==> src/rtl/mips_cpu_state_sequencer.sv <==
// Multicycle fetch/decode/exec state register feeding the combinational MIPS controller.
// Optional waitrequest watchdog: define MIPS_CPU_WAITREQUEST_TIMEOUT_EN.
module mips_cpu_state_sequencer #(
  parameter logic [2:0] RESET_STATE    = 3'd1,
  parameter int         TIMEOUT_CYCLES = 1024
) (
  input  logic        clk,
  input  logic        reset,
  input  logic [5:0]  opcode,
  input  logic [5:0]  fncode,
  input  logic [4:0]  regimm,
  input  logic        waitrequest,
  input  logic        muldiv_busy,
  input  logic [31:0] pc_next,
  output logic [2:0]  state,
  output logic        active,
  output logic        instr_retired,
  output logic [31:0] retired_count,
  output logic        bus_error
);

  typedef enum logic [2:0] {
    S_HALTED = 3'd0,
    S_FETCH  = 3'd1,
    S_DECODE = 3'd2,
    S_EXEC1  = 3'd3,
    S_EXEC2  = 3'd4
  } state_t;

  localparam logic [16:0] TIMEOUT_LIMIT = 17'(TIMEOUT_CYCLES);

  state_t state_q;
  state_t state_d;
  logic   mem_op;
  logic   muldiv_op;
  logic   two_cycle;
  logic   wait_stall;
  logic   busy_stall;
  logic   retire;
  logic   timeout_trip;

  assign mem_op     = opcode inside {[6'h20:6'h26], 6'h28, 6'h29, 6'h2b};
  assign muldiv_op  = (opcode == 6'h00) &&
                      (fncode inside {6'h10, 6'h11, 6'h12, 6'h13, 6'h18, 6'h19, 6'h1a, 6'h1b});
  assign two_cycle  = (opcode inside {[6'h20:6'h26]}) ||
                      ((opcode == 6'h01) && (regimm inside {5'h10, 5'h11}));
  assign wait_stall = waitrequest &&
                      ((state_q == S_FETCH) || ((state_q == S_EXEC1) && mem_op));
  assign busy_stall = (state_q == S_EXEC1) && muldiv_op && muldiv_busy;

  // Next-state selection; undefined opcodes fall through as single-exec-cycle NOPs.
  always_comb begin
    retire  = 1'b0;
    state_d = S_HALTED;
    case (state_q)
      S_HALTED: state_d = S_HALTED;
      S_FETCH:  state_d = waitrequest ? S_FETCH : S_DECODE;
      S_DECODE: state_d = S_EXEC1;
      S_EXEC1: begin
        if (wait_stall || busy_stall) begin
          state_d = S_EXEC1;
        end else if (two_cycle) begin
          state_d = S_EXEC2;
        end else begin
          retire = 1'b1;
        end
      end
      S_EXEC2:  retire = 1'b1;
      default:  state_d = S_HALTED;
    endcase
    if (retire) begin
      state_d = (pc_next == 32'h0000_0000) ? S_HALTED : S_FETCH;
    end
    if (timeout_trip) begin
      state_d = S_HALTED;
    end
  end

`ifdef MIPS_CPU_WAITREQUEST_TIMEOUT_EN
  logic [15:0] stall_cnt;
  logic [16:0] stall_cnt_inc;

  assign stall_cnt_inc = {1'b0, stall_cnt} + 17'd1;
  assign timeout_trip  = wait_stall && (stall_cnt_inc >= TIMEOUT_LIMIT);
`else
  logic unused_timeout;

  assign unused_timeout = ^TIMEOUT_LIMIT;
  assign timeout_trip   = 1'b0;
  assign bus_error      = 1'b0;
`endif

  // All outputs are registered so the controller never sees an input-driven glitch.
  always_ff @(posedge clk) begin
    if (reset) begin
      state_q       <= state_t'(RESET_STATE);
      active        <= 1'b1;
      instr_retired <= 1'b0;
      retired_count <= 32'h0;
`ifdef MIPS_CPU_WAITREQUEST_TIMEOUT_EN
      stall_cnt     <= 16'h0;
      bus_error     <= 1'b0;
`endif
    end else begin
      state_q       <= state_d;
      active        <= (state_d != S_HALTED);
      instr_retired <= retire;
      if (retire) begin
        retired_count <= retired_count + 32'd1;
      end
`ifdef MIPS_CPU_WAITREQUEST_TIMEOUT_EN
      stall_cnt <= wait_stall ? stall_cnt_inc[15:0] : 16'h0;
      if (timeout_trip) begin
        bus_error <= 1'b1;
      end
`endif
    end
  end

  assign state = state_q;

endmodule

==> config.mk <==
export PLATFORM = ihp-sg13g2
export DESIGN_NAME = mips_cpu_state_sequencer
export DESIGN_NICKNAME = d
export VERILOG_FILES = /design/src/rtl/mips_cpu_state_sequencer.sv
export SDC_FILE = /design/constraint.sdc
export NUM_CORES = 1
export LEC_CHECK = 0
export BUFFER_PORTS_ARGS = -buffer_cell sg13g2_buf_2
export CORE_UTILIZATION = 35
export CTS_CLUSTER_DIAMETER = 100
export CTS_CLUSTER_SIZE = 7
export DETAILED_ROUTE_END_ITERATION = 8
export PLACE_DENSITY = 0.59
export REMOVE_ABC_BUFFERS = 1
export SYNTH_ARGS = -nofsm -noshare
export SYNTH_HDL_FRONTEND = slang
export SYNTH_SLANG_ARGS = --single-unit
==> constraint.sdc <==
create_clock -name clk -period 1.9 [get_ports clk]
set_input_delay 0 -clock clk [delete_from_list [all_inputs] [get_ports clk]]
set_output_delay 0 -clock clk [all_outputs]
set_load 0.01 [all_outputs]
==> impl_metrics.env, run 1 <==
export IMPL_cts_buffer_depth=2
export IMPL_hold_class="in2reg"
export IMPL_ys_warn_count=1
export IMPL_cts_hold_buf=0
export IMPL_ctsResizeCount=0
export IMPL_routedWlPerCell_um=22.08
export IMPL_vias=2111
export IMPL_relSlewSlack=0.9032
export IMPL_finalCriticalPeriod_ns=1.639
export IMPL_worstSetupPathType="reg2reg"
export IMPL_initial_utilization=0.3660
export IMPL_die_h_um=141.4
export IMPL_critPathArrivalTime_ns=1.74
export IMPL_hpwl_mm=7.030
export IMPL_drcViolationCount=0
export IMPL_synth_flop_cell="dfrbpq_1"
export IMPL_power_density_mw_per_mm2=295.6
export IMPL_gp_congestion=0.4685
export IMPL_startpoint_type="flop"
export IMPL_synth_common_cells="dfrbpq_1 (37), a21oi_1 (28), o21ai_1 (25), or3_1 (17), nand3_1 (14)"
export IMPL_row_count=27
export IMPL_p_leak_uw=0.3658
export IMPL_yosysMostFrequentCell="dfrbpq_1"
export IMPL_vias_per_cell=5.399
export IMPL_hold_slack_ns=0.03902
export IMPL_first_iter_violations=100
export IMPL_dieArea_mm2=0.02000
export IMPL_routed_wl_mm=8.635
export IMPL_numCtsBuffers=9
export IMPL_finalHoldViolCount=0
export IMPL_finalSetupViolations=0
export IMPL_rsz0062_at_grt="no"
export IMPL_cts_tree="done"
export IMPL_maxCapViolCount=0
export IMPL_yosysTopAreaCellShare=0.4574
export IMPL_grt_use_total=0.05967
export IMPL_fin_crit_sh=0.8625
export IMPL_required_ns=2.00
export IMPL_r2r_slack_ns=0.26
export IMPL_grt_antenna_before_repair=0
export IMPL_ir_worst_vdd_mv=4.335
export IMPL_worstSkewPairLatency_ns=0.23
export IMPL_worst_path_max_fanout=7
export IMPL_grt_pass1_wl_mm=13.19
export IMPL_nNetsFinal=443
export IMPL_drtAntennaViolNets=0
export IMPL_areaGrowthSynthToFinish_pct=30.68
export IMPL_synth_seq_cells=37
export IMPL_grt_max_degree=9
export IMPL_path_clk_slew_ns=0.04
export IMPL_nWellTaps=0
export IMPL_endpoint_kind="flop"
export IMPL_tns_ns=0
export IMPL_htreeDepth=3
export IMPL_grt_pass1_vias=2108
export IMPL_drv_fanout=0
export IMPL_drv_slew=0
export IMPL_diodes=0
export IMPL_drive_gt1_frac=0.2558
export IMPL_overflow=0
export IMPL_synth_cell_types=30
export IMPL_chipWidth_um=141.4
export IMPL_clock_skew_final_ns=0.005287
export IMPL_clock_sinks=37
export IMPL_synthCells=253
export IMPL_synth_top_cell_by_area="dfrbpq_1"
export IMPL_status="completed"
export IMPL_ys_seq_area_frac=0.4574
export IMPL_synth_area_top_cells="dfrbpq_1 (46%), a21oi_1 (6.4%), o21ai_1 (5.7%)"
export IMPL_fmax_mhz=610.2
export IMPL_postCtsSetupBuffers=0
export IMPL_boundaryPins=91
export IMPL_drtPass1Iterations=4
export IMPL_nFillCells=697
export IMPL_root_buffer="buf_4"
export IMPL_synth_cell_area_mm2=0.003963
export IMPL_syn_area_per_cell_um2=15.66
export IMPL_core_area_mm2=0.01083
export IMPL_io_buffers=85
export IMPL_worst_pin_slew_ns=0.2427
-- worst paths after layout --
check	start	endpoint	cells after the start
worst min register to register	state[2]	state[1]	1
worst max register to register	retired_count[0]	retired_count[7]	8
worst max-delay path	retired_count[0]	retired_count[7]	8
worst min-delay path	reset	retired_count[31]	3
-- sequential cells by signal (all words and copies together) (netlist names) --
register	cells
state	3
instr_retired	1
retired_count	32
active	1
-- cells in the final DEF (no fill, tap or decap), types with 9 or more instances in the layout --
cell | netlist | final
a21oi_1 | 28 | 28
and2_1 | 12 | 12
buf_1 | 9 | 14
buf_2 | 3 | 88
buf_4 | 0 | 9
dfrbpq_1 | 37 | 37
inv_1 | 10 | 13
nand2_1 | 9 | 9
nand3_1 | 14 | 14
nand4_1 | 9 | 9
nor2_1 | 13 | 13
nor4_1 | 13 | 13
o21ai_1 | 25 | 25
or3_1 | 17 | 17
tiehi | 1 | 37
-- kinds of logic (layout without fill, tap and decap cells) --
logic type | Yosys count | in the layout | synth area share
other | 2 | 38 | 0.003663
xor gates and xnor gates | 2 | 2 | 0.007326
AOI/OAI and AO/OA | 57 | 57 | 0.1346
buffers and inverters | 22 | 124 | 0.03709
and+or+nand+nor | 125 | 125 | 0.3233
muxes | 8 | 8 | 0.03663
DFF | 37 | 37 | 0.4574
-- routing by layer --
layer   routed length (um)  global-route usage  vias to the layer above
Metal1                   -                   -                     1190
Metal2                5271              0.1588                      899
Metal3                3266             0.08815                       22
Metal4                  97                   0                        0
Metal5                   0                   0                        -
-- through the flow --
| step | area [um2] | util | std cells | setup WS (ns) | total power, uW |
|---|---|---|---|---|---|
| 2_1_floorplan | 4131 | - | 277 | 0.1709 | 1120 |
| 3_3_place_gp | 5031 | 0.4647 | 379 | 0.2943 | 1181 |
| 3_5_place_dp | 5031 | 0.4647 | 379 | 0.2615 | 1183 |
| 4_1_cts | 5178 | 0.4783 | 391 | 0.2401 | 1550 |
| 5_1_grt | 5178 | 0.4783 | 391 | 0.05190 | 1601 |
| 6_report | 5178 | 0.4783 | 391 | 0.2613 | 1531 |
-- critical path: stages (launching register included) --
cell	delay, ns
dfrbpq_1	0.23
and2_1	0.14
nand4_1	0.21
nor4_1	0.21
a21oi_1	0.18
buf_2	0.16
buf_1	0.14
or3_2	0.18
a21oi_1	0.07
-- report_power, final --
part	total [uW]	internal, uW	switching (uW)
Sequential	1070	1060	6.68
Clock	359	178	181
Combinational	104	49.8	53.8
-- final cells by class --
type | instances | area [um2] | share of cell area
multi-input cells | 192 | 1989 | 0.3840
repair buffers | 102 | 899.9 | 0.1738
tie cells | 38 | 275.8 | 0.05326
flip-flops and latches | 37 | 1813 | 0.3500
clock inverters | 3 | 16.33 | 0.003153
clock buffers | 9 | 130.6 | 0.02523
inverters | 10 | 54.43 | 0.01051
No activity file was read; power rests on OpenSTA's default activity.
==> run 2, diff against run 1 <==
- RECOVER_POWER: default -> 100
==> impl_metrics.env, run 2 (synthesis gave the netlist of run 1 again) <==
export IMPL_row_count=27
export IMPL_htreeDepth=3
export IMPL_nNetsFinal=443
export IMPL_worst_pin_slew_ns=0.2424
export IMPL_worst_path_max_fanout=8
export IMPL_critPathArrivalTime_ns=1.77
export IMPL_drtPass1Iterations=4
export IMPL_clock_sinks=37
export IMPL_initial_utilization=0.3660
export IMPL_rsz0062_at_grt="no"
export IMPL_grt_pass1_wl_mm=13.19
export IMPL_cts_hold_buf=0
export IMPL_drv_fanout=0
export IMPL_core_area_mm2=0.01083
export IMPL_fin_ws_ns=0.2365
export IMPL_boundaryPins=91
export IMPL_postCtsSetupBuffers=0
export IMPL_cts_tree="done"
export IMPL_worstHoldPathCells=3
export IMPL_combPwrFrac=0.066
export IMPL_finalCriticalPeriod_ns=1.664
export IMPL_grt_use_total=0.05967
export IMPL_chipWidth_um=141.4
export IMPL_startpoint_type="flop"
export IMPL_final_common_cell="buf_1"
export IMPL_required_ns=2.01
export IMPL_vias_per_cell=5.379
export IMPL_first_iter_violations=100
export IMPL_grt_max_degree=9
export IMPL_nWellTaps=0
export IMPL_fin_util=0.4719
export IMPL_gp_congestion=0.4685
export IMPL_grt_antenna_before_repair=0
export IMPL_endpoint_kind="flop"
export IMPL_hold_class="in2reg"
export IMPL_regMostFlops="retired_count"
export IMPL_r2r_start="retired_count[0]"
export IMPL_io_buffers=85
export IMPL_power_density_mw_per_mm2=299.3
export IMPL_dieArea_mm2=0.02000
export IMPL_startpoint="retired_count[0]"
export IMPL_clockPowerShare=0.236
export IMPL_die_h_um=141.4
export IMPL_ir_worst_vdd_mv=4.336
export IMPL_final_cell_mix="buf_1 (52), buf_2 (50), dfrbpq_1 (37), tiehi (37), a21oi_1 (28)"
export IMPL_hold_slack_ns=0.03869
export IMPL_diodes=0
export IMPL_path_clk_slew_ns=0.04
export IMPL_drtAntennaViolNets=0
export IMPL_drcViolationCount=0
export IMPL_worstHoldStart="reset"
export IMPL_overflow=0
export IMPL_drv_slew=0
export IMPL_status="completed"
export IMPL_power_frac_seq=0.698
export IMPL_largest_reg_flops=32
export IMPL_rr_worst_depth=7
export IMPL_relSlewSlack=0.9033
export IMPL_p_int_uw=1287
export IMPL_numCtsBuffers=9
export IMPL_areaGrowthSynthToFinish_pct=28.94
export IMPL_drive_gt1_frac=0.1586
export IMPL_multi_input_area_mm2=0.001989
export IMPL_fmax_mhz=601.1
export IMPL_worstReg2RegEnd="retired_count[11]"
export IMPL_worstSkewPairLatency_ns=0.23
export IMPL_vias=2103
export IMPL_finalHoldViolCount=0
export IMPL_fin_crit_sh=0.8755
export IMPL_finalSetupViolations=0
export IMPL_nFillCells=710
export IMPL_root_buffer="buf_4"
export IMPL_p_leak_uw=0.3657
export IMPL_place_ws_ns=0.2615
export IMPL_cts_buffer_depth=2
export IMPL_clock_skew_final_ns=0.005230
export IMPL_r2r_slack_ns=0.24
export IMPL_maxCapViolCount=0
export IMPL_grt_pass1_vias=2108
export IMPL_hpwl_mm=7.030
export IMPL_p_sw_frac=0.1583
export IMPL_switchingPower_uw=242.1
export IMPL_ctsResizeCount=0
export IMPL_hold_path_end="retired_count[31]"
export IMPL_worstSetupPathType="reg2reg"
export IMPL_tns_ns=0
export IMPL_regArea_mm2=0.001813
export IMPL_routedWlPerCell_um=22.00
export IMPL_routed_wl_mm=8.601
## run 2: cell count changes in the layout (fill, tap and decap cells not counted)
cell | previous run | this run
buf_1 | 14 | 52
buf_2 | 88 | 50
## run 2: worst max-delay path, cell delays in order, from the launching register on
cell	delay (ns)
dfrbpq_1	0.23
and2_1	0.14
nand4_1	0.21
nor4_1	0.21
a21o_1	0.26
buf_1	0.22
nand3_1	0.14
mux2_1	0.15
## run 2: routing by layer
metal	share of wire	global-route usage	vias up	routed length, um
Metal1	-	-	1191	-
Metal2	0.61	0.1588	889	5241
Metal3	0.38	0.08815	23	3239
Metal4	0.014	0	0	120
Metal5	0	0	-	0
## run 2: power by group through the flow
stage / clock, uW / combinational (uW) / sequential (uW)
3_5_place_dp: 0 / 103 / 1080
4_1_cts: 380 / 103 / 1070
2_1_floorplan: 0 / 38.8 / 1080
6_report: 360 / 101 / 1070
3_3_place_gp: 0 / 101 / 1080
5_1_grt: 421 / 112 / 1070
## run 2: metrics by stage
| stage | instance area [um2] | cells | total power, uW |
|---|---|---|---|
| 6_report | 5109 | 391 | 1529 |
| 3_3_place_gp | 5031 | 379 | 1181 |
| 2_1_floorplan | 4131 | 277 | 1120 |
| 4_1_cts | 5178 | 391 | 1550 |
| 5_1_grt | 5109 | 391 | 1599 |
| 3_5_place_dp | 5031 | 379 | 1183 |
## run 2: area by class of cell
type,instances,area share
Tie cell,38,0.05398
Inverter,10,0.01065
Multi-Input combinational cell,192,0.3892
Clock inverter,3,0.003196
Sequential cell,37,0.3548
Timing Repair Buffer,102,0.1626
Clock buffer,9,0.02557
## run 2: worst max path at each step
stage / slack, ns / endpoint / cells past startpoint
2_1_floorplan: 0.17 / retired_count[20] / 6
6_report: 0.24 / retired_count[11] / 7
3_3_place_gp: 0.29 / retired_count[7] / 8
3_5_place_dp: 0.26 / retired_count[7] / 8
5_1_grt: 0.05 / retired_count[24] / 8
4_1_cts: 0.24 / retired_count[7] / 8
==> run 3, diff against run 2 <==
- PLACE_DENSITY: 0.59 -> default
- PLACE_DENSITY_LB_ADDON: default -> 0.1
==> impl_metrics.env, run 3 (synthesis gave the netlist of run 1 again) <==
export IMPL_placedCellCount=383
export IMPL_nNetsFinal=448
export IMPL_place_ws_ns=0.2041
export IMPL_core_area_mm2=0.01083
export IMPL_maxCapViolCount=0
export IMPL_finalCriticalPeriod_ns=1.623
export IMPL_drive_gt1_frac=0.1540
export IMPL_hold_slack_ns=0.07075
export IMPL_routed_wl_mm=8.740
export IMPL_nFillCells=693
export IMPL_dieArea_mm2=0.02000
export IMPL_grt_pass1_wl_mm=13.72
export IMPL_status="completed"
export IMPL_worstSetupPathType="reg2reg"
export IMPL_relSlewSlack=0.8956
export IMPL_fin_ws_ns=0.2765
export IMPL_wl_metal4_um=105
export IMPL_overflow=0
export IMPL_regMostFlops="retired_count"
export IMPL_boundaryPins=91
export IMPL_cts_tree="done"
export IMPL_first_iter_violations=106
export IMPL_critPathArrivalTime_ns=1.73
export IMPL_power_uw=1530
export IMPL_power_density_mw_per_mm2=296.6
export IMPL_p_leak_uw=0.3661
export IMPL_final_common_cell="buf_1"
export IMPL_drcViolationCount=0
export IMPL_drv_slew=0
export IMPL_drv_fanout=0
export IMPL_instances_no_fill=396
export IMPL_path_clk_slew_ns=0.04
export IMPL_tns_ns=0
export IMPL_vias=2142
export IMPL_clock_sinks=37
export IMPL_required_ns=2.01
export IMPL_io_buffers=85
export IMPL_vias_per_cell=5.409
export IMPL_htreeDepth=3
export IMPL_ir_worst_vdd_mv=2.715
export IMPL_routedWlPerCell_um=22.07
export IMPL_hold_class="in2reg"
export IMPL_initial_utilization=0.3660
export IMPL_areaGrowthSynthToFinish_pct=30.13
export IMPL_largest_reg_flops=32
export IMPL_rsz0062_at_grt="no"
export IMPL_cts_buffer_depth=2
export IMPL_chipWidth_um=141.4
export IMPL_grt_pass1_vias=2177
export IMPL_startpoint_type="flop"
export IMPL_nWellTaps=0
export IMPL_endpoint_kind="flop"
export IMPL_grt_use_total=0.06185
export IMPL_grt_antenna_before_repair=0
export IMPL_gp_congestion=0.4748
export IMPL_fin_crit_sh=0.8545
export IMPL_worst_pin_slew_ns=0.2618
export IMPL_fmax_mhz=616.0
export IMPL_row_count=27
export IMPL_root_buffer="buf_4"
export IMPL_drtAntennaViolNets=0
export IMPL_wl_metal3_mm=3.646
export IMPL_final_cell_mix="buf_1 (58), buf_2 (48), dfrbpq_1 (37), tiehi (37), a21oi_1 (27)"
export IMPL_worst_path_max_fanout=8
export IMPL_numCtsBuffers=9
export IMPL_grt_max_degree=9
export IMPL_wl_metal2_mm=4.988
export IMPL_die_h_um=141.4
export IMPL_diodes=0
export IMPL_drtPass1Iterations=4
export IMPL_finalHoldViolCount=0
export IMPL_worstSkewPairLatency_ns=0.23
export IMPL_hpwl_mm=7.091
export IMPL_clock_skew_final_ns=0.004756
export IMPL_finalSetupViolations=0
==> run 3: changes by cell type in the layout (fill, tap and decap cells not counted), sizes merged <==
cell / delta
buf: +4
dlygate4sd3: +1
==> run 3: path summary, 6_finish.rpt <==
kind                                  startpoint                 to  slack, ns  cells after the start
worst max-delay path            retired_count[0]  retired_count[30]       0.28                      8
worst max register to register  retired_count[0]  retired_count[30]       0.28                      8
worst min-delay path                 waitrequest           state[1]       0.07                      4
worst min register to register          state[2]           state[1]       0.31                      1
==> run 3: stage by stage <==
stage	area [um2]	util
finish	5157	0.4763
global route	5157	0.4763
CTS	5220	0.4822
detailed placement	5057	0.4671
global placement	5057	0.4671
floorplan	4131	-
==> run 3: final cells by class <==
type	instances	area [um2]	area share
timing repair buffer	107	872.7	0.1692
inverter	10	54.43	0.01056
clock buffer	9	130.6	0.02533
clock inverter	3	16.33	0.003167
sequential	37	1813	0.3515
multi-input combinational	192	1994	0.3867
tie	38	275.8	0.05348
==> run 3: what timing repair did <==
| item | 4_1_cts | 5_1_grt |
|---|---|---|
| hold buffers | 1 | 0 |
| hold endpoints to repair | 3 | 0 |
| setup endpoints to repair | 0 | 1 |
| setup buffers | 0 | 0 |
| gates resized for setup | 0 | 1 |
==> run 3: power by group <==
group          internal, uW  switching (uW)  total [uW]
clock                   178             181         359
combinational          49.4            53.5         103
sequential             1060            6.27        1070
==> run 3: worst max-delay path, stage by stage, from the launching register on <==
cell and delay (ns):
dfrbpq_1 0.22, and2_1 0.13, nand4_1 0.22, nor4_1 0.25, a21oi_2 0.22, buf_1 0.18, buf_1 0.11, o21ai_1 0.09
a21oi_1 0.07
==> run 3: layer usage <==
metal	up-vias	track usage	share of wire
Metal5	-	0	0
Metal4	0	0	0.012
Metal3	22	0.09743	0.42
Metal2	918	0.1567	0.57
Metal1	1202	-	-
